This run uses the ASAP7 PDK with modified .lib files. The gates' delay, capacitance and power values were changed, so the results differ from those of the original ASAP7. The other PDK files (.lef, .gds, wire RC) are unchanged.

[src/rtl/systolic_cmd_sequencer.sv]
// Bus initiator that programs one systolic matrix operation through the 8-bit
// CPU register interface, pulses start, polls status and returns a response.
// Latency: 8 write cycles after the accept edge, then one status read every
// POLL_GAP+2 cycles. All bus strobes are gated by bus_ready. The response
// holds until rsp_ready. cmd_ready is high only in IDLE.
// Ports:
//   clk, rst                      clock, async active-high reset
//   cmd_valid/ready, cmd_*        descriptor handshake and fields
//   bus_addr/_read_enable/_write_enable/_write_data/_read_data/_ready
//                                 register bus towards the systolic system
//   rsp_valid/ready, rsp_error/_status/_polls
//                                 completion record
//   busy                          high whenever not IDLE
module systolic_cmd_sequencer #(
  parameter int POLL_GAP      = 4,
  parameter int TIMEOUT_POLLS = 1024,
  parameter int POLL_W        = 16
) (
  input  logic              clk,
  input  logic              rst,
  input  logic              cmd_valid,
  output logic              cmd_ready,
  input  logic [1:0]        cmd_op,
  input  logic [3:0]        cmd_rows,
  input  logic [3:0]        cmd_cols,
  input  logic [7:0]        cmd_base_a,
  input  logic [7:0]        cmd_base_b,
  input  logic [7:0]        cmd_base_c,
  output logic [7:0]        bus_addr,
  output logic              bus_read_enable,
  output logic              bus_write_enable,
  output logic [7:0]        bus_write_data,
  input  logic [7:0]        bus_read_data,
  input  logic              bus_ready,
  output logic              rsp_valid,
  input  logic              rsp_ready,
  output logic              rsp_error,
  output logic [7:0]        rsp_status,
  output logic [POLL_W-1:0] rsp_polls,
  output logic              busy
);

  localparam int GAP_W    = (POLL_GAP > 1) ? $clog2(POLL_GAP) : 1;
  localparam int GAP_LAST = (POLL_GAP > 0) ? POLL_GAP - 1 : 0;

  typedef enum logic [3:0] {
    IDLE, WR_OP, WR_ROWS, WR_COLS, WR_A, WR_B, WR_C,
    WR_START, WR_CLEAR, GAP, RD_REQ, RD_WAIT, RESP
  } state_t;

  // With no gap configured the poll loop goes straight back to the read.
  localparam state_t POLL_NEXT = (POLL_GAP == 0) ? RD_REQ : GAP;

  state_t              r_state;
  state_t              w_next;

  logic [1:0]          r_op;
  logic [3:0]          r_rows;
  logic [3:0]          r_cols;
  logic [7:0]          r_base_a;
  logic [7:0]          r_base_b;
  logic [7:0]          r_base_c;
  logic [POLL_W-1:0]   r_polls;
  logic [GAP_W-1:0]    r_gap;
  logic                r_seen_busy;
  logic [7:0]          r_status;
  logic                r_error;

  logic [7:0]          w_addr;
  logic [7:0]          w_wdata;
  logic                w_is_wr;
  logic                w_accept;
  logic                w_sample;
  logic                w_gap_done;
  logic [POLL_W-1:0]   w_polls_inc;
  logic                w_success;
  logic                w_timeout;

  assign w_accept    = (r_state == IDLE) && cmd_valid;
  assign w_sample    = (r_state == RD_WAIT) && bus_ready;
  assign w_gap_done  = (r_gap == GAP_W'(GAP_LAST));
  // Saturate rather than wrap so a huge count never looks small.
  assign w_polls_inc = (r_polls == {POLL_W{1'b1}}) ? r_polls : r_polls + POLL_W'(1);
  // Done bit wins; otherwise busy falling after having been seen high means
  // the one-cycle done pulse was missed between polls.
  assign w_success   = bus_read_data[1] | (~bus_read_data[0] & r_seen_busy);
  assign w_timeout   = ~w_success & (w_polls_inc >= POLL_W'(TIMEOUT_POLLS));

  always_ff @(posedge clk or posedge rst) begin
    if (rst) begin
      r_state <= IDLE;
    end else begin
      r_state <= w_next;
    end
  end

  always_comb begin
    w_next  = r_state;
    w_addr  = 8'h00;
    w_wdata = 8'h00;
    w_is_wr = 1'b0;
    case (r_state)
      IDLE: begin
        if (cmd_valid) w_next = WR_OP;
      end
      WR_OP: begin
        w_is_wr = 1'b1;
        w_addr  = 8'h02;
        w_wdata = {6'b0, r_op};
        if (bus_ready) w_next = WR_ROWS;
      end
      WR_ROWS: begin
        w_is_wr = 1'b1;
        w_addr  = 8'h03;
        w_wdata = {4'b0, r_rows};
        if (bus_ready) w_next = WR_COLS;
      end
      WR_COLS: begin
        w_is_wr = 1'b1;
        w_addr  = 8'h04;
        w_wdata = {4'b0, r_cols};
        if (bus_ready) w_next = WR_A;
      end
      WR_A: begin
        w_is_wr = 1'b1;
        w_addr  = 8'h05;
        w_wdata = r_base_a;
        if (bus_ready) w_next = WR_B;
      end
      WR_B: begin
        w_is_wr = 1'b1;
        w_addr  = 8'h06;
        w_wdata = r_base_b;
        if (bus_ready) w_next = WR_C;
      end
      WR_C: begin
        w_is_wr = 1'b1;
        w_addr  = 8'h07;
        w_wdata = r_base_c;
        if (bus_ready) w_next = WR_START;
      end
      WR_START: begin
        w_is_wr = 1'b1;
        w_addr  = 8'h00;
        w_wdata = 8'h01;
        if (bus_ready) w_next = WR_CLEAR;
      end
      // Dropping start right away keeps the engine from re-triggering once
      // it finishes and deasserts busy.
      WR_CLEAR: begin
        w_is_wr = 1'b1;
        w_addr  = 8'h00;
        w_wdata = 8'h00;
        if (bus_ready) w_next = POLL_NEXT;
      end
      GAP: begin
        w_addr = 8'h01;
        if (w_gap_done) w_next = RD_REQ;
      end
      RD_REQ: begin
        w_addr = 8'h01;
        if (bus_ready) w_next = RD_WAIT;
      end
      RD_WAIT: begin
        w_addr = 8'h01;
        if (bus_ready) begin
          if (w_success || w_timeout) w_next = RESP;
          else                        w_next = POLL_NEXT;
        end
      end
      RESP: begin
        if (rsp_ready) w_next = IDLE;
      end
      default: w_next = IDLE;
    endcase
  end

  always_ff @(posedge clk or posedge rst) begin
    if (rst) begin
      r_op        <= 2'd0;
      r_rows      <= 4'd0;
      r_cols      <= 4'd0;
      r_base_a    <= 8'h00;
      r_base_b    <= 8'h00;
      r_base_c    <= 8'h00;
      r_polls     <= '0;
      r_gap       <= '0;
      r_seen_busy <= 1'b0;
      r_status    <= 8'h00;
      r_error     <= 1'b0;
    end else begin
      if (w_accept) begin
        r_op        <= cmd_op;
        r_rows      <= cmd_rows;
        r_cols      <= cmd_cols;
        r_base_a    <= cmd_base_a;
        r_base_b    <= cmd_base_b;
        r_base_c    <= cmd_base_c;
        r_polls     <= '0;
        r_gap       <= '0;
        r_seen_busy <= 1'b0;
        r_status    <= 8'h00;
        r_error     <= 1'b0;
      end
      if (r_state == GAP) begin
        r_gap <= w_gap_done ? '0 : r_gap + GAP_W'(1);
      end
      if (w_sample) begin
        r_status <= bus_read_data;
        r_polls  <= w_polls_inc;
        r_error  <= w_timeout;
        if (bus_read_data[0]) r_seen_busy <= 1'b1;
      end
    end
  end

  assign cmd_ready        = (r_state == IDLE);
  assign busy             = (r_state != IDLE);
  assign bus_addr         = w_addr;
  assign bus_write_data   = w_wdata;
  assign bus_write_enable = w_is_wr & bus_ready;
  assign bus_read_enable  = (r_state == RD_REQ) & bus_ready;
  assign rsp_valid        = (r_state == RESP);
  assign rsp_error        = r_error;
  assign rsp_status       = r_status;
  assign rsp_polls        = r_polls;

endmodule

[config.mk]
export PLATFORM = asap7
export DESIGN_NAME = systolic_cmd_sequencer
export DESIGN_NICKNAME = d
export VERILOG_FILES = /design/src/rtl/systolic_cmd_sequencer.sv
export SDC_FILE = /design/constraint.sdc
export NUM_CORES = 1
export LEC_CHECK = 0
export ABC_AREA = 1
export BUFFER_PORTS_ARGS = -buffer_cell BUFx2_ASAP7_75t_R
export CAP_MARGIN = 20
export CORE_MARGIN = 0.5
export CORE_UTILIZATION = 50
export CORNER = TC
export DETAILED_ROUTE_END_ITERATION = 7
export PLACE_DENSITY = 0.85
export RECOVER_POWER = 100
export SLEW_MARGIN = 25
export SYNTH_ARGS = -nofsm -noshare
export SYNTH_HDL_FRONTEND = slang
export SYNTH_SLANG_ARGS = --single-unit
export TC_NLDM_LIB_FILES = /design/modified/asap7sc7p5t_AO_RVT_TT_nldm_211120.lib /design/modified/asap7sc7p5t_INVBUF_RVT_TT_nldm_220122.lib /design/modified/asap7sc7p5t_OA_RVT_TT_nldm_211120.lib /design/modified/asap7sc7p5t_SIMPLE_RVT_TT_nldm_211120.lib /design/modified/asap7sc7p5t_SEQ_RVT_TT_nldm_220123.lib
[constraint.sdc]
# times in ps, capacitances in fF
create_clock -name clk -period 310 [get_ports clk]
set_input_delay 31 -clock clk [delete_from_list [all_inputs] [get_ports clk]]
set_output_delay 31 -clock clk [all_outputs]
set_load 0.5 [all_outputs]
[asap7_excerpts/config.mk]
# Excerpt of asap7/config.mk
# The design's config.mk overrides what is set with ?=.
export DONT_USE_CELLS          = *x1p*_ASAP7* *xp*_ASAP7*
export DONT_USE_CELLS          += SDF* ICG*
export IO_PLACER_H             ?= M4
export IO_PLACER_V             ?= M5
export PLACE_DENSITY ?= 0.60
export MIN_ROUTING_LAYER       ?= M2
export MIN_CLK_ROUTING_LAYER   ?= M4
export MAX_ROUTING_LAYER       ?= M7
[asap7_excerpts/tech.lef]
# Excerpt of asap7/lef/asap7_tech_1x_201209.lef
LAYER M1
  TYPE ROUTING ;
  DIRECTION VERTICAL ;
  PITCH 0.036 ;
  WIDTH 0.018 ;
END M1
LAYER M2
  TYPE ROUTING ;
  DIRECTION HORIZONTAL ;
  WIDTH 0.018 ;
  PITCH 0.045 0.036 ;
END M2
LAYER M3
  TYPE ROUTING ;
  DIRECTION VERTICAL ;
  PITCH 0.036 ;
  WIDTH 0.018 ;
END M3
LAYER M4
  TYPE ROUTING ;
  DIRECTION HORIZONTAL ;
  PITCH 0.048 ;
  WIDTH 0.024 ;
END M4
LAYER M5
  TYPE ROUTING ;
  DIRECTION VERTICAL ;
  PITCH 0.048 ;
  WIDTH 0.024 ;
END M5
LAYER M6
  TYPE ROUTING ;
  DIRECTION HORIZONTAL ;
  PITCH 0.064 ;
  WIDTH 0.032 ;
END M6
LAYER M7
  TYPE ROUTING ;
  DIRECTION VERTICAL ;
  PITCH 0.064 ;
  WIDTH 0.032 ;
  TYPE ROUTING ;
  DIRECTION VERTICAL ;
END M7
# Excerpt of asap7/lef/asap7sc7p5t_28_R_1x_220121a.lef
SITE asap7sc7p5t
  CLASS CORE ;
  SIZE 0.054 BY 0.270 ;
END asap7sc7p5t
[asap7_excerpts/setRC.tcl]
# Excerpt of asap7/setRC.tcl
# Resistance in kohm and capacitance in fF, per um of wire. Final timing uses extracted values instead.
set_layer_rc -layer M2 -resistance 4.62311E-02 -capacitance 1.84542E-01
set_layer_rc -layer M3 -resistance 3.63251E-02 -capacitance 1.53955E-01
set_layer_rc -layer M4 -resistance 2.03083E-02 -capacitance 1.89434E-01
set_layer_rc -layer M5 -resistance 1.93005E-02 -capacitance 1.71593E-01
set_layer_rc -layer M6 -resistance 1.18619E-02 -capacitance 1.76146E-01
set_layer_rc -layer M7 -resistance 1.25311E-02 -capacitance 1.47030E-01
set_wire_rc -signal -resistance 3.23151E-02 -capacitance 1.73323E-01
set_wire_rc -clock -resistance 5.13971E-02 -capacitance 1.44549E-01
[asap7_excerpts/modified/cells.lib]
/* modified .lib (not the original values) */
/* An excerpt, not the whole library; the values are the modified ones that the flow read. It holds,
   for a selection of cell families, the type with the most total area after synthesis of the first
   run. Some cells of the worst setup path after layout of the first run are included. Some of that
   path's arcs have their delay table, with only the index points near the path's slews and loads.
   Where several tables fit an arc's edges, the slowest sets its delay; tables that set no delay on
   this path are left out. The other tables are samples, cut to their first index points. Units and
   nominal conditions, the same in each file, are given once. Other cells, attributes and tables are
   omitted. */
/* /design/modified/asap7sc7p5t_AO_RVT_TT_nldm_211120.lib (modified) */
library (asap7sc7p5t_AO_RVT_TT_nldm_211120) {
  delay_model : table_lookup;
  capacitive_load_unit (1,ff);
  leakage_power_unit : "1pW";
  time_unit : "1ps";
  voltage_unit : "1V";
  input_threshold_pct_fall : 50;
  input_threshold_pct_rise : 50;
  nom_voltage : 0.7;
  output_threshold_pct_fall : 50;
  output_threshold_pct_rise : 50;
  slew_lower_threshold_pct_fall : 10;
  slew_lower_threshold_pct_rise : 10;
  slew_upper_threshold_pct_fall : 90;
  slew_upper_threshold_pct_rise : 90;
  lu_table_template (delay_template_7x7_x1) {
    variable_1 : input_net_transition;
    variable_2 : total_output_net_capacitance;
  }
  power_lut_template (power_template_7x7_x1) {
    variable_1 : input_transition_time;
    variable_2 : total_output_net_capacitance;
  }
  cell (AO21x1_ASAP7_75t_R) {
    area : 0.08748;
    leakage_power () {
      value : 120.12;
    }
    pin (Y) {
      direction : output;
      function : "(A1 * A2) + (B)";
      internal_power () {
        related_pin : "B";
        when : "(!A1 * !A2)";
        rise_power (power_template_7x7_x1) {
          index_1 ("5, 10");
          index_2 ("0.72, 1.44");
          values ( \
            "0.101072, 0.105126", \
            "0.096912, 0.100737" \
          );
        }
      }
    }
    pin (A1) {
      direction : input;
      capacitance : 0.767314;
    }
    pin (A2) {
      direction : input;
      capacitance : 0.786628;
    }
    pin (B) {
      direction : input;
      capacitance : 0.787617;
    }
  }
  cell (AO32x1_ASAP7_75t_R) {
    area : 0.11664;
    pin (Y) {
      direction : output;
      function : "(A1 * A2 * A3) + (B1 * B2)";
      timing () {
        related_pin : "B2";
        timing_sense : positive_unate;
        timing_type : combinational;
        when : "(A1 * A2 * !A3 * B1)";
        cell_fall (delay_template_7x7_x1) {
          index_1 ("10, 20, 40");
          index_2 ("0.72, 1.44");
          values ( \
            "36.1387, 40.2665", \
            "39.8675, 44.0088", \
            "47.9353, 52.0471" \
          );
        }
      }
    }
    pin (A1) {
      direction : input;
      capacitance : 0.693311;
    }
    pin (A2) {
      direction : input;
      capacitance : 0.575283;
    }
    pin (A3) {
      direction : input;
      capacitance : 0.642151;
    }
    pin (B1) {
      direction : input;
      capacitance : 0.61141;
    }
    pin (B2) {
      direction : input;
      capacitance : 0.553564;
    }
  }
}
/* /design/modified/asap7sc7p5t_INVBUF_RVT_TT_nldm_220122.lib (modified) */
library (asap7sc7p5t_INVBUF_RVT_TT_nldm_211120) {
  lu_table_template (delay_template_7x7_x1) {
    variable_1 : input_net_transition;
    variable_2 : total_output_net_capacitance;
  }
  cell (BUFx2_ASAP7_75t_R) {
    area : 0.0729;
    leakage_power () {
      value : 201.91;
    }
    pin (Y) {
      direction : output;
      function : "A";
    }
    pin (A) {
      direction : input;
      capacitance : 0.502222;
    }
  }
  cell (BUFx3_ASAP7_75t_R) {
    area : 0.08748;
    pin (Y) {
      direction : output;
      function : "A";
      timing () {
        related_pin : "A";
        timing_sense : positive_unate;
        timing_type : combinational;
        cell_fall (delay_template_7x7_x1) {
          index_1 ("20, 40");
          index_2 ("1.44, 2.88");
          values ( \
            "22.6832, 24.9635", \
            "29.0755, 31.4743" \
          );
        }
      }
    }
    pin (A) {
      direction : input;
      capacitance : 0.591815;
    }
  }
  cell (INVx1_ASAP7_75t_R) {
    area : 0.04374;
    leakage_power () {
      value : 77.2498;
    }
    pin (Y) {
      direction : output;
      function : "!A";
      timing () {
        related_pin : "A";
        timing_sense : negative_unate;
        timing_type : combinational;
        cell_rise (delay_template_7x7_x1) {
          index_1 ("5, 10");
          index_2 ("0.72, 1.44");
          values ( \
            "8.49579, 12.1047", \
            "10.7002, 14.2876" \
          );
        }
      }
    }
    pin (A) {
      direction : input;
      capacitance : 0.644725;
    }
  }
}
/* /design/modified/asap7sc7p5t_OA_RVT_TT_nldm_211120.lib (modified) */
library (asap7sc7p5t_OA_RVT_TT_nldm_211120) {
  lu_table_template (delay_template_7x7_x1) {
    variable_1 : input_net_transition;
    variable_2 : total_output_net_capacitance;
  }
  cell (OAI21x1_ASAP7_75t_R) {
    area : 0.11664;
    leakage_power () {
      value : 98.0595;
    }
    pin (Y) {
      direction : output;
      function : "(!A1 * !A2) + (!B)";
      timing () {
        related_pin : "A1";
        timing_sense : negative_unate;
        timing_type : combinational;
        cell_rise (delay_template_7x7_x1) {
          index_1 ("5, 10");
          index_2 ("0.72, 1.44, 2.88");
          values ( \
            "11.1581, 14.2359, 20.3442", \
            "12.7965, 15.9052, 22.052" \
          );
        }
      }
    }
    pin (A1) {
      direction : input;
      capacitance : 1.17914;
    }
    pin (A2) {
      direction : input;
      capacitance : 1.00965;
    }
    pin (B) {
      direction : input;
      capacitance : 1.32573;
    }
  }
}
/* /design/modified/asap7sc7p5t_SIMPLE_RVT_TT_nldm_211120.lib (modified) */
library (asap7sc7p5t_SIMPLE_RVT_TT_nldm_211120) {
  lu_table_template (delay_template_7x7_x1) {
    variable_1 : input_net_transition;
    variable_2 : total_output_net_capacitance;
  }
  power_lut_template (power_template_7x7_x1) {
    variable_1 : input_transition_time;
    variable_2 : total_output_net_capacitance;
  }
  cell (AND2x4_ASAP7_75t_R) {
    area : 0.1458;
    pin (Y) {
      direction : output;
      function : "(A * B)";
      timing () {
        related_pin : "B";
        timing_sense : positive_unate;
        timing_type : combinational;
        cell_fall (delay_template_7x7_x1) {
          index_1 ("20, 40");
          index_2 ("2.88, 5.76");
          values ( \
            "19.5758, 22.1146", \
            "24.8259, 27.4173" \
          );
        }
      }
    }
    pin (A) {
      direction : input;
      capacitance : 1.33989;
    }
    pin (B) {
      direction : input;
      capacitance : 1.29221;
    }
  }
  cell (AND3x1_ASAP7_75t_R) {
    area : 0.08748;
    leakage_power () {
      value : 98.7448;
    }
    pin (Y) {
      direction : output;
      function : "(A * B * C)";
      internal_power () {
        related_pin : "C";
        rise_power (power_template_7x7_x1) {
          index_1 ("5, 10");
          index_2 ("0.72, 1.44");
          values ( \
            "0.0990343, 0.103354", \
            "0.0957776, 0.0998997" \
          );
        }
      }
    }
    pin (A) {
      direction : input;
      capacitance : 0.772579;
    }
    pin (B) {
      direction : input;
      capacitance : 0.72445;
    }
    pin (C) {
      direction : input;
      capacitance : 0.7235;
    }
  }
  cell (NAND2x1_ASAP7_75t_R) {
    area : 0.08748;
    leakage_power () {
      value : 72.9884;
    }
    pin (Y) {
      direction : output;
      function : "(!A) + (!B)";
      timing () {
        related_pin : "A";
        timing_sense : negative_unate;
        timing_type : combinational;
        cell_rise (delay_template_7x7_x1) {
          index_1 ("5, 10");
          index_2 ("0.72, 1.44");
          values ( \
            "11.311, 14.542", \
            "13.1808, 16.5179" \
          );
        }
      }
    }
    pin (A) {
      direction : input;
      capacitance : 1.16842;
    }
    pin (B) {
      direction : input;
      capacitance : 1.16859;
    }
  }
  cell (NOR2x1_ASAP7_75t_R) {
    area : 0.08748;
    leakage_power () {
      value : 88.6278;
    }
    pin (Y) {
      direction : output;
      function : "(!A * !B)";
    }
    pin (A) {
      direction : input;
      capacitance : 1.1816;
    }
    pin (B) {
      direction : input;
      capacitance : 1.20027;
    }
  }
  cell (NOR2x2_ASAP7_75t_R) {
    area : 0.1458;
    pin (Y) {
      direction : output;
      function : "(!A * !B)";
      timing () {
        related_pin : "A";
        timing_sense : negative_unate;
        timing_type : combinational;
        cell_fall (delay_template_7x7_x1) {
          index_1 ("5, 10, 20");
          index_2 ("2.88, 5.76");
          values ( \
            "14.5067, 20.6698", \
            "16.6486, 22.8642", \
            "21.1895, 27.4324" \
          );
        }
      }
    }
    pin (A) {
      direction : input;
      capacitance : 2.27833;
    }
    pin (B) {
      direction : input;
      capacitance : 2.41998;
    }
  }
  cell (OR3x1_ASAP7_75t_R) {
    area : 0.08748;
    leakage_power () {
      value : 124.471;
    }
    pin (Y) {
      direction : output;
      function : "(A) + (B) + (C)";
    }
    pin (A) {
      direction : input;
      capacitance : 0.780792;
    }
    pin (B) {
      direction : input;
      capacitance : 0.730042;
    }
    pin (C) {
      direction : input;
      capacitance : 0.730419;
    }
  }
  cell (OR4x1_ASAP7_75t_R) {
    area : 0.10206;
    pin (Y) {
      direction : output;
      function : "(A) + (B) + (C) + (D)";
      timing () {
        related_pin : "B";
        timing_sense : positive_unate;
        timing_type : combinational;
        cell_fall (delay_template_7x7_x1) {
          index_1 ("10, 20, 40");
          index_2 ("0.72, 1.44");
          values ( \
            "51.265, 57.1793", \
            "54.4276, 60.3261", \
            "61.1565, 67.0351" \
          );
        }
      }
    }
    pin (A) {
      direction : input;
      capacitance : 0.786951;
    }
    pin (B) {
      direction : input;
      capacitance : 0.728449;
    }
    pin (C) {
      direction : input;
      capacitance : 0.723066;
    }
    pin (D) {
      direction : input;
      capacitance : 0.748746;
    }
  }
  cell (TIEHIx1_ASAP7_75t_R) {
    area : 0.04374;
    leakage_power () {
      value : 1.09604;
    }
    pin (H) {
      direction : output;
      function : "1";
    }
  }
  cell (XOR2x1_ASAP7_75t_R) {
    area : 0.17496;
    leakage_power () {
      value : 329.541;
    }
    pin (Y) {
      direction : output;
      function : "(A * !B) + (!A * B)";
      timing () {
        related_pin : "A";
        timing_sense : positive_unate;
        timing_type : combinational;
        when : "!B";
        cell_rise (delay_template_7x7_x1) {
          index_1 ("5, 10, 20");
          index_2 ("0.72, 1.44, 2.88");
          values ( \
            "15.9862, 18.9183, 24.379", \
            "17.5764, 20.4511, 25.9295", \
            "20.5661, 23.412, 28.8718" \
          );
        }
      }
    }
    pin (A) {
      direction : input;
      capacitance : 1.68609;
    }
    pin (B) {
      direction : input;
      capacitance : 1.69006;
    }
  }
}
/* /design/modified/asap7sc7p5t_SEQ_RVT_TT_nldm_220123.lib (modified) */
library (asap7sc7p5t_SEQ_RVT_TT_nldm_220123) {
  lu_table_template (delay_template_7x7) {
    variable_1 : input_net_transition;
    variable_2 : total_output_net_capacitance;
  }
  power_lut_template (passive_power_template_7x1) {
    variable_1 : input_transition_time;
  }
  cell (DFFASRHQNx1_ASAP7_75t_R) {
    area : 0.37908;
    leakage_power () {
      value : 380.893;
    }
    pin (QN) {
      direction : output;
      function : "IQN";
      timing () {
        related_pin : "CLK";
        timing_sense : non_unate;
        timing_type : rising_edge;
        cell_rise (delay_template_7x7) {
          index_1 ("40, 80, 160");
          index_2 ("1.44, 2.88");
          values ( \
            "57.0618, 64.3178", \
            "63.7789, 71.0349", \
            "72.9033, 80.1591" \
          );
        }
      }
    }
    pin (CLK) {
      direction : input;
      capacitance : 0.560108;
      internal_power () {
        when : "(!D * !RESETN * !SETN * !QN)";
        rise_power (passive_power_template_7x1) {
          index_1 ("5, 10");
          values ( \
            "0.253663, 0.250903" \
          );
        }
      }
    }
    pin (D) {
      direction : input;
      capacitance : 0.679632;
    }
    pin (RESETN) {
      direction : input;
      capacitance : 0.895146;
    }
    pin (SETN) {
      direction : input;
      capacitance : 1.30613;
    }
    ff (IQN,IQNN) {
      clear : "!SETN";
      clocked_on : "CLK";
      next_state : "!D";
      preset : "!RESETN";
    }
  }
}
(results with the modified .lib)
# ---- Word-level counts from Yosys, hierarchy flattened
# Index checks and enable logic that the tools add are counted.
# Widths: inputs -> output; s select.
dict set report totals {
  ff_bits 66
  inputBits 47
  output_inout_bits 46
  elab_cells 90
}
dict set report op_classes {
  n_addsub 2
  order_cmp 1
  eq_ne 27
  mux 31
  n_bitwise 7
  n_reduce_logical 10
}
# cell n
set op_table {}
lappend op_table {{$pmux 8 s7} 1}
lappend op_table {{$mux 4} 13}
lappend op_table {{$pmux 4 s13} 1}
lappend op_table {{$mux 16} 3}
lappend op_table {{$ne 2x2->1 const B} 12}
lappend op_table {{$pmux 3 s7} 1}
lappend op_table {{$eq 4x4->1 const B} 5}
lappend op_table {{$add 16x1->16 const B} 1}
lappend op_table {{$eq 16x16->1 const B} 1}
lappend op_table {{$eq 4x3->1 const B} 4}
lappend op_table {{$ge 16x11->1 const B} 1}
lappend op_table {{$mux 8} 2}
lappend op_table {{$reduce_and 13->1} 1}
lappend op_table {{$eq 4x2->1 const B} 2}
lappend op_table {{$reduce_or 8->1} 1}
lappend op_table {{$mux 1} 6}
lappend op_table {{$mux 2} 3}
lappend op_table {{$and 1x1->1} 4}
lappend op_table {{$eq 4x1->1 const B} 1}
lappend op_table {{$logic_not 4->1} 1}
lappend op_table {{$reduce_bool 2->1} 2}
lappend op_table {{$reduce_bool 4->1} 1}
lappend op_table {{$mux 3} 1}
lappend op_table {{$reduce_or 3->1} 1}
lappend op_table {{other kinds (7)} 9}

# ---- Longest topological paths before layout
# Gate-level depths: netlist of the first run.
dict set report logic_depth {
  ltp_word 9
  ltp_mapped 13
}

# ---- Worst setup path after synthesis of the first run
# OpenSTA, ideal clock, no wires.
dict set report synth_path {
  path_type {reg-to-reg}
  startpoint {register r_polls[13], in the netlist rsp_polls[13]}
  endpoint {register r_state[0]}
  t_arrival_ps 283.5
  required_time_ps 290.8
  setup_slack_ps 7.3
  path_stages_with_launch 10
  n_path_buf 0
  synth_period_minus_slack_ps 302.7
  cell_sequence {DFFASRHQNx1 > INVx6 > AND4x2 > NAND2x2 > NAND3x1 > XOR2x1 > AND2x2 > AND4x1 > OAI21x1 > NAND2x2}
}
dict set report synth_between {
  elab_chain_len 8
}
# item line_no
set synth_rtl {}
lappend synth_rtl {{from (decl)} 63} ;# logic [POLL_W-1:0] r_polls;
lappend synth_rtl {{from (signal assigned)} 210} ;# r_polls <= w_polls_inc;
lappend synth_rtl {{$add 16x1->16 or $eq 16x16->1 (tied branches)} 83} ;# assign w_polls_inc = (r_polls == {POLL_W{1'b1}}) ? r_polls : r_polls + POLL_W'(1);
lappend synth_rtl {{$mux 16 *} 83}
lappend synth_rtl {{$ge 16x11->1 *} 87} ;# assign w_timeout = ~w_success & (w_polls_inc >= POLL_W'(TIMEOUT_POLLS));
lappend synth_rtl {{$and 1x1->1 *} 87}
lappend synth_rtl {{$logic_or 1x1->1 *} 167} ;# if (w_success || w_timeout) w_next = RESP;
lappend synth_rtl {{$mux 3 *} 167}
lappend synth_rtl {{$mux 4 *} 166} ;# if (bus_ready) begin
lappend synth_rtl {{$pmux 4 s13 *} 102} ;# case (r_state)
lappend synth_rtl {{to (signal assigned)} 93} ;# r_state <= w_next;
lappend synth_rtl {{to (decl)} 54} ;# state_t r_state;
# Every way passes the cells marked *; elsewhere a longest branch is shown, timed or not. The select of a mux whose other input is x is not followed.
# A chain may end at the register's enable or synchronous reset.

# ---- Worst setup path in the final report of the first run
dict set report layout_path {
  startpoint {register r_state[1]}
  endpoint {output bus_write_data[0]}
}
dict set report layout_between {
  elab_chain_len 2
}
# item line_no
set layout_rtl {}
lappend layout_rtl {{$eq 4x3->1 (tied with other cells)} 102}
lappend layout_rtl {{$pmux 8 s7 *} 102}
lappend layout_rtl {{to (decl)} 32} ;# output logic [7:0] bus_write_data,
# Every way passes the cells marked *; elsewhere a longest branch is shown, timed or not.

# ---- Use of the excerpt's cells after synthesis of the first run
# cell_type n area_um2
set synth_cells_by_type {}
lappend synth_cells_by_type {DFFASRHQNx1 66 25.019}
lappend synth_cells_by_type {AO21x1 52 4.549}
lappend synth_cells_by_type {AND3x1 49 4.287}
lappend synth_cells_by_type {INVx1 68 2.974}
lappend synth_cells_by_type {AO32x1 21 2.449}
lappend synth_cells_by_type {BUFx2 20 1.458}
lappend synth_cells_by_type {OAI21x1 10 1.166}
lappend synth_cells_by_type {NAND2x1 12 1.050}
lappend synth_cells_by_type {NOR2x1 11 0.962}
lappend synth_cells_by_type {NOR2x2 5 0.729}
lappend synth_cells_by_type {OR3x1 4 0.350}
lappend synth_cells_by_type {AND2x4 2 0.292}
lappend synth_cells_by_type {BUFx3 2 0.175}
lappend synth_cells_by_type {XOR2x1 1 0.175}
lappend synth_cells_by_type {OR4x1 1 0.102}
lappend synth_cells_by_type {TIEHIx1 1 0.044}
lappend synth_cells_by_type {{types not in the excerpt (25)} 89 10.308}
lappend synth_cells_by_type {{all cells} 414 56.089}

# ---- Slew, load and delay along the final worst setup path of the first run
# Loads are pin plus wire capacitance. Wire resistance can move a delay away from a plain table lookup.
dict set report layout_path_start {
  path_type {reg-to-output}
  launch_clock_arrival_ps 69.5
}
# cell_type pins edges wire_delay_in_ps input_slew_ps fanout load_cap_fF arc_delay_ps
set layout_path_arcs {}
lappend layout_path_arcs {DFFASRHQNx1 {CLK to QN} {rise to rise} 0.0 45.8 2 2.34 62.5}
lappend layout_path_arcs {BUFx6f {A to Y} {rise to rise} 0.2 29.7 4 6.53 25.6}
lappend layout_path_arcs {NOR2x2 {A to Y} {rise to fall} 0.7 15.4 3 3.16 19.6}
lappend layout_path_arcs {AND2x4 {B to Y} {fall to fall} 0.4 22.2 5 4.15 21.1}
lappend layout_path_arcs {AO32x1 {B2 to Y} {fall to fall} 0.3 10.4 1 0.78 36.6}
lappend layout_path_arcs {OR4x1 {B to Y} {fall to fall} 0.1 14.5 1 1.06 55.4}
lappend layout_path_arcs {BUFx3 {A to Y} {fall to fall} 0.1 23.8 1 0.57 22.5}
dict set report layout_path_end {
  t_arrival_ps 314.7
  required_time_ps 279.0
  setup_slack_ps -35.7
}

(results with the modified .lib)
==> run_results.csv, run 1 <==
group,metric,value,unit
logic_synthesis,synth-seq-cells,66,
logic_synthesis,synth_cell_types,41,
run,drv_cap,0,
outcome,violations,"setup timing",
grt,grt_pass1_vias,4492,
die,die-area,134,sq um
placed_design,place_inst,644,
grt,grtUsageTotal,12.0,%
grt,overflow,0,
die,io-pin-count,93,
die,placementRows,39,
drt,drt-pass1-iter-count,4,
sta,setup_ws,-35.7,ps
critical_path,worstPathMaxFanout,5,
critical_path,critPathMaxStageDelay,62,ps
cells_and_area,n_fill_cell,484,
drt,ant_nets,0,
clock_tree,cts_buffer_depth,2,
placed_design,dp_slack,2.64,ps
sta,hold_viol,0,
pwr,peakVddDrop,8950,uV
die,fp.coreArea,111,sq um
sta,tightest_slew,258,ps
sta,setup_viol,44,
critical_path,path_class,"reg2out",
clock_tree,clk_latency,70,ps
cells_and_area,final_nets,708,
clock_tree,cts_buffers,9,
cells_and_area,n_antenna_cell,0,
pwr,power_density,19600,mW/mm^2
clock_tree,root_buffer,"BUFx2",
logic_synthesis,netlist_instances,414,
clock_tree,path_clk_slew,46,ps
sta,report.final.slew_viol_count,0,
grt,grt_max_degree,47,
critical_path,required,279,ps
sta,rsz0062_at_grt,"true",
drt,viasPerCell,6.51,
drt,drt_wl_total,1.35,mm
placed_design,gp_congestion,0.580,
clock_tree,h-tree-depth,3,
logic_synthesis,syn_area_per_cell,0.135,sq um
logic_synthesis,synth-main-ff-cell,"DFFASRHQNx1",
clock_tree,cts_tree,"built",
sta,relSlewSlack,19.2,%
placed_design,dp_hpwl,903,um
drt,num_vias,4844,
worst_hold_path,min_path_type,"in2reg",
placed_design,io_buffer_count,87,
logic_synthesis,async_flop_share,100,%
die,fp.dieH,11.6,um
drt,avgRoutedWirePerCell,1.81,um
clock_tree,clock_sinks,66,
cells_and_area,drive_gt1_share,43.2,%
sta,finClkSkew,7.22,ps
cells_and_area,area_growth,38.4,%
cells_and_area,final_cell_mix,"145 x BUFx2, 66 x DFFASRHQNx1, 66 x TIEHIx1",
sta,period_minus_slack,346,ps
outcome,status,"finished, violations left",
die,die_w,11.6,um
drt,drt_iter0_drc,162,
die,start_util,50.6,%
logic_synthesis,synth_area,56.1,sq um
sta,fmax,2890,MHz
cells_and_area,instances_no_fill,744,
critical_path,path_cells,"BUFx6f, NOR2x2, AND2x4, AO32x1, OR4x1, BUFx3",
logic_synthesis,ys_seq_area_share,44.6,%
critical_path,endpoint_kind,"output port",
pwr,leakage,81.2,nW
cells_and_area,final_common_cell,"BUFx2",
grt,grt_pass1_wl,2.09,mm
sta,post-route-period-util,112,%
cells_and_area,utilization,70.0,%
logic_synthesis,synth_warnings,1,
critical_path,crit_path_top_delay_cell,"DFFASRHQNx1",
critical_path,cp_data_arrival_time,315,ps
critical_path,cp-start-kind,"register",
drt,route.detailed.drc,0,
## critical path: cells and delay by family, from the launching register on
family          cells  cell delay (ps)
flops               1               62
simple gates        3               96
compound gates      1               37
buf+inv             2               48
## metal layers
metal	track usage, %	routed length, um	up-vias
M7	0	0	-
M6	0	0	0
M5	3.17	35	0
M4	2.77	171	56
M3	25.2	718	438
M2	27.8	424	2557
M1	-	-	1793
## kinds of logic (layout without fill, tap and decap cells)
group	after synthesis	count (layout)	synth area share [%]
buf+inv	109	292	11.8
simple gates	131	131	23.4
compound gates	104	104	19.5
other cells	2	71	0.156
xor+xnor	2	2	0.598
flops	66	66	44.6
## worst paths after layout
check,startpoint,to,slack [ps],cells past startpoint
setup / recovery,r_state[1],bus_write_data[0],-36,6
hold / removal,bus_read_data[5],rsp_status[5],6,3
setup reg to reg,r_state[1],r_base_c[6],-32,7
hold reg to reg,rsp_error,rsp_error,52,1
max in group asynchronous,rst,r_base_c[2],42,5
min in group asynchronous,rst,r_gap[0],64,4
## sequential cells by signal, summed over array words and instances (netlist names)
name / count
rsp_polls: 16
r_base_a: 8
r_base_b: 8
r_base_c: 8
rsp_status: 8
r_cols: 4
r_rows: 4
r_state: 4
r_gap: 2
r_op: 2
r_seen_busy: 1
rsp_error: 1
## final cells by class
class	instances	area, sq um	share of cell area, %
multi-input combinational	237	25.3	32.6
sequential	66	25.0	32.2
timing repair buffer	193	15.9	20.5
inverter	83	4.37	5.63
tie	71	3.11	4.00
tap	78	2.27	2.93
clock buffer	10	1.09	1.41
clock inverter	6	0.554	0.714
## synth_stat cells (2+ instances only)
library cell	number	area share (%)
AND2x2	28	4.4
INVx6	3	0.62
AO22x1	3	0.70
AND3x2	3	0.55
AND3x1	49	7.6
BUFx6f	3	0.78
INVx1	68	5.3
OAI22x1	6	1.6
BUFx3	2	0.31
INVx4	2	0.31
NAND3x2	2	1.0
AO21x1	52	8.1
AND4x1	2	0.36
AND3x4	2	0.73
BUFx2	20	2.6
OR3x1	4	0.62
NAND2x2	5	1.3
NAND2x1	12	1.9
AND4x2	3	0.62
AOI21x1	5	1.0
NAND3x1	2	0.57
OAI21x1	10	2.1
AO32x1	21	4.4
DFFASRHQNx1	66	45
NOR2x2	5	1.3
INVx2	7	0.73
AND2x4	2	0.52
AO221x1	4	1.0
NOR2x1	11	1.7
## through the flow
stage / hold slack [ps] / instance area (sq um) / setup TNS (ps) / power, mW
final: 5.54 / 77.6 / -1179 / 1.52
after global routing: 0.278 / 77.6 / -1420 / 1.56
after CTS: 1.82 / 75.2 / -182 / 1.43
after detailed placement: 51.5 / 67.6 / 0 / 1.09
after global placement: 50.9 / 67.6 / 0 / 1.08
after floorplan: 47.2 / 59.1 / 0 / 0.912
## power by group
| group | total [mW] | leakage [nW] | switching, mW | internal (mW) |
|---|---|---|---|---|
| clock | 0.224 | 2.97 | 0.118 | 0.106 |
| combinational | 0.924 | 64.6 | 0.422 | 0.503 |
| sequential | 0.371 | 13.7 | 0.0478 | 0.324 |
| total | 1.52 | 81.2 | 0.587 | 0.933 |
## timing repair
| action | 4_1_cts | 5_1_grt |
|---|---|---|
| setup endpoints to repair | 15 | 43 |
| resized for setup | 20 | 29 |
| setup buffers | 17 | 18 |
| hold buffers | 44 | 5 |
| hold endpoints to repair | 63 | 5 |
| pin swaps | 14 | 14 |
| cloned | 1 | 0 |
Note: power is estimated with default switching activity, not from simulation.
==> run 2: changes to the inputs <==
Settings changed: ABC_AREA 1 to 0.
(results with the modified .lib)
==> run_results.csv, run 2 <==
group,metric,value,unit
outcome,violations,"setup timing",
placed_design,placed_area,69.9,sq um
logic_synthesis,async_flop_share,100,%
placed_design,place_inst,658,
clock_tree,root_buffer,"BUFx2",
cells_and_area,final_common_cell,"BUFx2",
critical_path,reg2reg_to,"rsp_error",
sta,setup_viol,39,
logic_synthesis,yosysTopAreaCellShare,45.8,%
drt,route.detailed.drc,0,
drt,drt_wl_total,1.69,mm
clock_tree,path_clk_slew,47,ps
logic_synthesis,synth_area,54.6,sq um
critical_path,critPathLaunch,"rsp_polls[2]",
grt,grt_pass1_wl,2.17,mm
drt,wl_m2,495,um
worst_hold_path,min_path_type,"in2reg",
grt,grt_max_degree,26,
sta,hold_viol,0,
worst_hold_path,whs_path_depth,4,
drt,num_vias,5440,
clock_tree,cts_tree,"built",
run,drv_cap,0,
clock_tree,h-tree-depth,3,
cells_and_area,final_cell_mix,"178 x BUFx2, 79 x BUFx3, 66 x DFFASRHQNx1, 66 x TIEHIx1, 51 x OA21x2",
pwr,peakVddDrop,10400,uV
cells_and_area,drive_gt1_share,56.6,%
clock_tree,clock_sinks,66,
sta,tightest_slew,316,ps
sta,relSlewSlack,1.22,%
drt,ant_nets,0,
cells_and_area,final_nets,776,
critical_path,required,362,ps
sta,report.final.slew_viol_count,0,
drt,m3_length,921,um
sta,setup_ws,-63.5,ps
drt,wl_m4,201,um
die,start_util,51.3,%
logic_synthesis,synth_warnings,1,
logic_synthesis,ys_top_cells_by_area,"DFFASRHQNx1 46%, OA21x2 9.5%, NAND2x1 6.2%, INVx1 4.2%, AO21x1 4.0%",
critical_path,cpLargestDelayFamily,"simple AND/OR/NAND/NOR gates",
critical_path,path_cells,"OR4x2, OR4x1, OR2x2, AO22x2, NAND2x1, AO32x2",
clock_tree,clk_latency,72,ps
drt,avgRoutedWirePerCell,2.09,um
logic_synthesis,yosysTopAreaCell,"DFFASRHQNx1",
grt,grtUsageTotal,12.9,%
logic_synthesis,synth_most_common_cell,"DFFASRHQNx1",
critical_path,path_class,"reg2reg",
sta,rsz0062_at_grt,"true",
logic_synthesis,synth_cell_types,37,
critical_path,crit_buf_inv,0,
critical_path,crit_path_top_delay_cell,"OR4x2",
critical_path,r2r_start,"rsp_polls[2]",
cells_and_area,final_area,85.9,sq um
logic_synthesis,netlist_instances,396,
logic_synthesis,ys_seq_area_share,45.8,%
logic_synthesis,synth-seq-cells,66,
pwr,power_density,22800,mW/mm^2
sta,period_minus_slack,374,ps
sta,post-route-period-util,120,%
cells_and_area,largest_reg_flops,16,
die,placementRows,38,
sta,fmax,2680,MHz
drt,drt-pass1-iter-count,4,
pwr,leakage,99.6,nW
grt,overflow,0,
die,fp.dieH,11.5,um
placed_design,io_buffer_count,87,
die,die_w,11.5,um
critical_path,endpoint_kind,"register",
drt,drt_iter0_drc,147,
placed_design,dp_slack,-46.0,ps
worst_hold_path,min_from,"cmd_base_a[5]",
clock_tree,cts_buffer_depth,2,
drt,viasPerCell,6.72,
outcome,status,"finished, violations left",
logic_synthesis,syn_area_per_cell,0.138,sq um
critical_path,reg2regPathDepth,6,
critical_path,critPathMaxStageDelay,73,ps
placed_design,dp_hpwl,880,um
logic_synthesis,synth_common_cells,"66 x DFFASRHQNx1, 52 x INVx1, 51 x OA21x2, 39 x NAND2x1, 30 x BUFx2",
cells_and_area,area_growth,57.3,%
logic_synthesis,synth-main-ff-cell,"DFFASRHQNx1",
critical_path,cp-start-kind,"register",
sta,finClkSkew,8.74,ps
die,fp.coreArea,106,sq um
grt,grt_pass1_vias,4693,
placed_design,gp_congestion,0.568,
critical_path,cp_data_arrival_time,425,ps
worst_hold_path,min_to,"r_base_a[5]",
clock_tree,cts_buffers,9,
die,io-pin-count,93,
die,die-area,131,sq um
cells_and_area,instances_no_fill,809,
critical_path,worstPathMaxFanout,3,
critical_path,r2r_slack,-64,ps
cells_and_area,n_antenna_cell,0,
[run 2: cell count changes in the layout (fill, tap and decap cells not counted), sizes merged, moves of 7 or more]
cell   change
AND2      -17
AND3      -42
AO21      -26
AO22       +8
AO32      -14
BUF       +94
INV       -32
NAND2     +22
OA21      +50
OR2        +7
[run 2: worst max path at each step]
stage	endpoint	slack [ps]	cells past startpoint
4_1_cts	rsp_error	-48	6
2_1_floorplan	rsp_error	-70	7
5_1_grt	rsp_error	-67	6
6_report	rsp_error	-64	6
3_3_place_gp	rsp_error	-44	6
3_5_place_dp	rsp_error	-46	6
[run 2: stage by stage]
stage,utilization (%),hold slack (ps),power (mW),setup TNS [ps]
floorplan,-,43.1,1.07,-737
global placement,65.7,60.3,1.33,-390
detailed placement,65.7,61.9,1.34,-484
CTS,74.8,0.167,1.73,-648
global route,80.7,10.9,1.99,-1275
finish,80.7,14.2,1.95,-974
[run 2: logic make-up after synthesis]
| kind of cell | synth area share (%) |
|---|---|
| flops | 45.8 |
| buf+inv | 8.97 |
| other cells | 0.160 |
| compound gates | 24.5 |
| simple gates | 19.7 |
| xor+xnor | 0.881 |
[run 2: worst min-delay path, stage by stage]
cell	delay [ps]
BUFx2	15
BUFx2	17
BUFx2	18
OA21x2	24
[run 2: area by class of cell]
class	instances	area, sq um
clock buffer	11	1.24
clock inverter	4	0.350
fill	369	20.5
inverter	53	2.52
multi-input combinational	242	25.8
sequential	66	25.0
tap	76	2.22
tie	71	3.11
timing repair buffer	286	25.6
[run 2: where the power goes]
part           leakage, nW  internal [mW]  switching, mW  total, mW
clock                 2.89          0.114          0.113      0.227
sequential            14.8          0.360         0.0879      0.448
combinational         81.9          0.785          0.494       1.28
total                 99.6           1.26          0.695       1.95
[run 2: repair_timing]
action / in CTS / in global routing
gates resized for setup: 43 / 51
pin swaps: 20 / 34
setup endpoints to repair: 52 / 59
endpoints found under the hold margin: 65 / 31
gates cloned: 0 / 4
setup buffers: 26 / 23
hold buffers: 57 / 29
[run 2: routing by layer]
metal / part of all wire, % / track usage (%)
M7: 0 / 0
M3: 54 / 28.1
M4: 12 / 3.49
M6: 0 / 0
M5: 4.3 / 4.04
M2: 29 / 27.0
